<file path="config.mk">
export PLATFORM = asap7
export DESIGN_NAME = snake_body_ctrl
export DESIGN_NICKNAME = d
export VERILOG_FILES = /design/src/rtl/snake_body_ctrl.sv
export SDC_FILE = /design/constraint.sdc
export NUM_CORES = 1
export LEC_CHECK = 0
export BUFFER_PORTS_ARGS = -buffer_cell BUFx4_ASAP7_75t_R
export CAP_MARGIN = 20
export CORE_MARGIN = 0.75
export CORE_UTILIZATION = 45
export CORNER = TC
export CTS_CLUSTER_SIZE = 10
export DETAILED_ROUTE_END_ITERATION = 8
export SETUP_SLACK_MARGIN = 10.0
export SLEW_MARGIN = 10
export SYNTH_ARGS = -nofsm -noshare
export SYNTH_HDL_FRONTEND = slang
export SYNTH_SLANG_ARGS = --single-unit
</file>
<file path="constraint.sdc">
# times in ps, capacitances in fF
create_clock -name clk -period 320 [get_ports clk]
set_clock_uncertainty 15 [all_clocks]
set_input_delay 16 -clock clk [delete_from_list [all_inputs] [get_ports clk]]
set_output_delay 16 -clock clk [all_outputs]
set_load 5 [all_outputs]
</file>
<file path="src/rtl/snake_body_ctrl.sv">
// snake_body_ctrl
// Owns the snake body. Each segment position is held in its own register.
// An accepted step moves the body one segment per clock, starting at the
// tail and working toward the head. The new head is then loaded, and the
// body can grow by one. While the body moves, every old segment that
// survives the move is compared with the new head to detect self-collision.
//
// Ports
//   clk        in   system clock (rising edge)
//   reset      in   synchronous active-high reset
//   restart    in   synchronous re-initialise; same effect as reset
//   step       in   single-cycle move request, sampled only when idle
//   grow       in   grow request, sampled with an accepted step
//   head_next  in   new head {y,x}, sampled with an accepted step
//   busy       out  high while a move is in progress
//   done       out  one-cycle pulse when a move completes
//   self_hit   out  collision result of the last completed move
//   length     out  current segment count
//   rd_idx     in   renderer read index
//   rd_pos     out  seg[rd_idx], or 0 when rd_idx is out of storage range
//   rd_valid   out  rd_idx < length
module snake_body_ctrl #(
  parameter int MaxLen  = 16,
  parameter int CoordW  = 6,
  parameter int InitLen = 3,
  parameter int InitX   = 10,
  parameter int InitY   = 5,
  parameter int LenW    = $clog2(MaxLen + 1),
  parameter int PosW    = 2 * CoordW
) (
  input  logic            clk,
  input  logic            reset,
  input  logic            restart,
  input  logic            step,
  input  logic            grow,
  input  logic [PosW-1:0] head_next,
  output logic            busy,
  output logic            done,
  output logic            self_hit,
  output logic [LenW-1:0] length,
  input  logic [LenW-1:0] rd_idx,
  output logic [PosW-1:0] rd_pos,
  output logic            rd_valid
);

  localparam int IdxW = (MaxLen > 1) ? $clog2(MaxLen) : 1;
  localparam logic [LenW-1:0] MAX_LEN_L  = LenW'(MaxLen);
  localparam logic [LenW-1:0] INIT_LEN_L = LenW'(InitLen);

  typedef enum logic [1:0] {
    IDLE  = 2'd0,
    SHIFT = 2'd1,
    HEAD  = 2'd2
  } state_t;

  state_t            state_q, state_d;
  logic [PosW-1:0]   seg_q [MaxLen];
  logic [PosW-1:0]   seg_d [MaxLen];
  logic [LenW-1:0]   len_q, len_d;
  logic [LenW-1:0]   idx_q, idx_d;
  logic [PosW-1:0]   head_q, head_d;
  logic              grow_q, grow_d;
  logic              hit_q, hit_d;
  logic              busy_q, busy_d;
  logic              done_q, done_d;
  logic              self_hit_q, self_hit_d;

  // Position of segment i after reset: a horizontal line that extends
  // left from the initial head. Segments beyond the initial length are 0.
  function automatic logic [PosW-1:0] init_pos(input int i);
    if (i < InitLen) begin
      return {CoordW'(InitY), CoordW'(InitX - i)};
    end else begin
      return {PosW{1'b0}};
    end
  endfunction

  // Next-state logic for the move sequencer and the segment chain
  always_comb begin
    state_d    = state_q;
    seg_d      = seg_q;
    len_d      = len_q;
    idx_d      = idx_q;
    head_d     = head_q;
    grow_d     = grow_q;
    hit_d      = hit_q;
    busy_d     = busy_q;
    done_d     = 1'b0;
    self_hit_d = self_hit_q;
    case (state_q)
      IDLE: begin
        if (step) begin
          head_d = head_next;
          // A full snake cannot grow, so the move is handled as a plain move.
          grow_d = grow && (len_q < MAX_LEN_L);
          // When growing, the shift starts one slot past the tail, so the
          // old tail is kept and also takes part in the collision check.
          idx_d  = grow_d ? len_q : (len_q - {{(LenW-1){1'b0}}, 1'b1});
          hit_d  = 1'b0;
          busy_d = 1'b1;
          state_d = SHIFT;
        end else begin
          state_d = IDLE;
        end
      end
      SHIFT: begin
        for (int i = 1; i < MaxLen; i++) begin
          if (idx_q == LenW'(i)) begin
            seg_d[i] = seg_q[i-1];
            if (seg_q[i-1] == head_q) begin
              hit_d = 1'b1;
            end else begin
              hit_d = hit_d;
            end
          end else begin
            seg_d[i] = seg_d[i];
          end
        end
        idx_d = idx_q - {{(LenW-1){1'b0}}, 1'b1};
        if (idx_q == {{(LenW-1){1'b0}}, 1'b1}) begin
          state_d = HEAD;
        end else begin
          state_d = SHIFT;
        end
      end
      HEAD: begin
        seg_d[0]   = head_q;
        len_d      = len_q + {{(LenW-1){1'b0}}, grow_q};
        self_hit_d = hit_q;
        done_d     = 1'b1;
        busy_d     = 1'b0;
        state_d    = IDLE;
      end
      default: begin
        state_d = IDLE;
        busy_d  = 1'b0;
      end
    endcase
  end

  // State registers. Reset and restart both return the body to its initial
  // shape, even in the middle of a move.
  always_ff @(posedge clk) begin
    if (reset || restart) begin
      state_q    <= IDLE;
      len_q      <= INIT_LEN_L;
      idx_q      <= {LenW{1'b0}};
      head_q     <= {PosW{1'b0}};
      grow_q     <= 1'b0;
      hit_q      <= 1'b0;
      busy_q     <= 1'b0;
      done_q     <= 1'b0;
      self_hit_q <= 1'b0;
      for (int i = 0; i < MaxLen; i++) begin
        seg_q[i] <= init_pos(i);
      end
    end else begin
      state_q    <= state_d;
      len_q      <= len_d;
      idx_q      <= idx_d;
      head_q     <= head_d;
      grow_q     <= grow_d;
      hit_q      <= hit_d;
      busy_q     <= busy_d;
      done_q     <= done_d;
      self_hit_q <= self_hit_d;
      for (int i = 0; i < MaxLen; i++) begin
        seg_q[i] <= seg_d[i];
      end
    end
  end

  // Renderer read port. It reads the registers directly, so the contents
  // are only meaningful while busy is low.
  always_comb begin
    rd_valid = (rd_idx < len_q);
    if (rd_idx < MAX_LEN_L) begin
      rd_pos = seg_q[rd_idx[IdxW-1:0]];
    end else begin
      rd_pos = {PosW{1'b0}};
    end
  end

  assign busy     = busy_q;
  assign done     = done_q;
  assign self_hit = self_hit_q;
  assign length   = len_q;

endmodule

</file>
==> results.toml <==
[worst_setup_path]
crit_buf_inv = 2
crit_fanout = 3
critPathRequiredTime_ps = 289
cp-startpoint = "seg_q[71]"
critPathSlowestCell = "DFFHQNx1"
end_kind = "primary output"
worst-path-stages = 6
cp_data_arrival_time_ps = 347
ff2ff_path_depth = 8
cp-endpoint = "rd_pos[11]"
path_cells = "INVx1, OA211x2, OR3x1, OA211x2, OA21x2, BUFx6f"
cp_common_cell = "OA211x2"
reg2reg_to = "hit_q"
path_class = "flip-flop to primary output"
timing.rr.start = "head_q[4]"
r2r_slack_ps = -3
cp_top_family = "compound AO/OA/AOI/OAI gates"
cp-start-kind = "flip-flop"
cpPeakStageDelay_ps = 69

[yosys]
synth_top_area_cell = "DFFHQNx1"
syn_nets = 1623
synth_seq_cells = 221
yosysWarnings = 1
synth_common_cells = "NAND2x1 (306), OA211x2 (292), DFFHQNx1 (221), INVx1 (186), XOR2x2 (179)"
synth_top_area_share_pct = 32.0
synth_area_per_cell_sq_um = 0.126
synth_compound_area_share_pct = 20.2
synthAdderAreaFrac_pct = 0.261
synth_top_flop_cell = "DFFHQNx1"
synth_xor_area_share_pct = 14.7
post_synth_and_or_nand_nor_area_fraction_pct = 22.5
ys_async_sr_fraction_pct = 0
syn-cell-area_sq_um = 201
synth_area_leaders = "DFFHQNx1 (32%), OA211x2 (17%), XOR2x2 (14%)"
ys_types = 32
synth_most_common_cell = "NAND2x1"
ys_seq_area_share_pct = 32.0
synth_comb_area_leader = "simple AND/OR/NAND/NOR gates"
synth_cells = 1601

[power_and_ir_drop]
p_switching_uw = 434
power_density_nw_per_um2 = 7680
clkPwrFrac_pct = 38.5
comb_power_share_pct = 15.1
vdd_drop_max_mv = 4.13
power.internal_uw = 1350
swShare_pct = 24.4
p_leak_uw = 0.255
seq_power_share_pct = 46.4

[detailed_routing]
wl_per_cell_um = 2.75
num_vias = 15368
wl_um = 5470
firstDrtPassIters = 4
drc = 0
ant_nets = 0
wl_m2_um = 2190
route.m3.wl_um = 2660
dr_wl_m4_um = 479
routed_via_density = 7.73
first_iter_violations = 416

[global_routing]
overflow = 0
grt_pass1_vias = 13358
grt_pass1_wl_um = 7920
grt_use_m2_pct = 30.7
m4_usage_pct = 1.94
busiest_layer = "M2"
track_usage_pct = 12.6
grt_max_degree = 94
grt_util_m3_pct = 25.8

[cells_and_area]
final_nets = 1838
final_cells = 1989
drive_gt1_share_pct = 50.1
fin_util_pct = 52.2
area_growth_pct = 15.4
n_antenna_cell = 0

[cts]
cts-root-buf = "BUFx4"
clk_pin_slew_worst_paths_ps = 16
cts_tree = "done"
clk_path_buf_depth = 3
htreeDepth = 1
cts.sinks = 221
cts-buffers-inserted = 28
clk_latency_ps = 104

[timing]
slew_viol_final = 0
setup-tns-final_ps = -649
slew_headroom_pct = 41.9
setup_ws_ps = -57.7
worstMarginPinSlew_ps = 186
setup_viol_count_final = 14
rsz0062_at_grt = "yes"
fmax_mhz = 2650
period_minus_slack_ps = 378
fin_crit_sh_pct = 118
report.final.hold_viol_count = 0

[placement]
dp_hpwl_um = 3870
gp_congestion = 0.660
dp_cells = 1784
portBuffers = 42

[floorplan]
die_x_um = 22.6
dieArea_sq_um = 513
initial_core_util_pct = 45.3
coreArea_sq_um = 445
die_h_um = 22.6
ios = 43
rows = 78

[min_path]
hold_path.class = "input pin to flip-flop"

[outcome]
violations = "negative setup slack"
outcome = "finished, violations left"

[job]
drv_cap = 0
## tightest hold or removal path, stage by stage
cell and delay (ps):
BUFx2 15, BUFx2 17, BUFx4 24, BUFx2 18, OA211x2 29, BUFx2 18
## final cells by class
type	count	area, sq um
inverters	189	8.37
repair buffers	330	31.9
multi-input cells	1046	116
clock buffers	47	6.74
well taps	156	4.55
flip-flops and latches	221	64.5
fillers	2290	213
## layout by cell type, fill, tap and decap left out
cell	instances
BUFx5	1
AO22x1	1
AO21x1	27
NOR2x1	5
MAJx2	4
OA21x2	18
OR3x2	2
OA33x2	1
BUFx6f	58
OR2x4	2
INVx1	182
NAND3x1	1
BUFx3	180
BUFx10	3
AND3x1	24
OA211x2	292
INVx2	7
BUFx8	26
AND2x2	19
BUFx4	31
DFFHQNx2	2
OAI21x1	13
AO32x1	1
NOR3x1	1
OR2x2	6
DFFHQNx1	219
AOI21x1	2
BUFx2	71
AND4x1	8
XOR2x2	179
BUFx4f	7
AOI211x1	1
XNOR2x2	5
NAND2x1	306
AND3x2	4
OR4x1	44
OR3x1	63
OR5x1	16
XOR2x1	1
## registers in the layout (all words and copies together), names as in the netlist
| name | flops |
|---|---|
| idx_q | 5 |
| busy | 1 |
| hit_q | 1 |
| self_hit | 1 |
| grow_q | 1 |
| length | 5 |
| head_q | 12 |
| seg_q | 192 |
| done | 1 |
| state_q | 2 |
## metrics by stage
stage	area, sq um	power (uW)	setup slack (ps)	hold slack, ps
2_1_floorplan	201	1050	14.7	20.4
3_3_place_gp	212	1100	-1.69	44.2
3_5_place_dp	212	1100	-2.54	44.5
4_1_cts	230	1780	-59.7	1.14
5_1_grt	232	1820	-70.2	0.544
6_report	232	1780	-57.7	6.55
## power by group through the flow
stage	Clock [uW]	Sequential [uW]	Combinational, uW
3_3_place_gp	0	855	246
4_1_cts	689	829	264
6_report	687	828	269
3_5_place_dp	0	855	245
2_1_floorplan	0	855	198
5_1_grt	720	827	277
## layer usage
layer,vias up,part of all wire [%]
M1,5818,-
M2,8569,40
M3,895,49
M4,82,8.8
M5,2,2.5
M6,2,0
M7,-,0.18
## timing repair
item	CTS	global route
hold buffers	61	1
cloned	0	0
gates resized for setup	37	5
endpoints found under the hold margin	39	1
setup endpoints to repair	14	48
pin swaps	43	17
setup buffers	73	24
## cells by family after synthesis
group                    Yosys count
AND/OR/NAND/NOR                  501
flip-flops                       221
AO/OA/AOI/OAI                    356
XOR/XNOR                         185
buffers and inverters            334
adder cells (fa/ha/maj)            4
## worst min path at each step
stage	cells past startpoint	slack [ps]	to	start
5_1_grt	6	0.5	head_q[7]	head_next[7]
4_1_cts	6	1	head_q[11]	head_next[11]
3_5_place_dp	2	44	head_q[6]	head_next[6]
3_3_place_gp	2	44	head_q[6]	head_next[6]
2_1_floorplan	1	20	head_q[0]	head_next[0]
6_report	6	7	head_q[11]	head_next[11]
No activity file was read; power rests on OpenSTA's default activity.
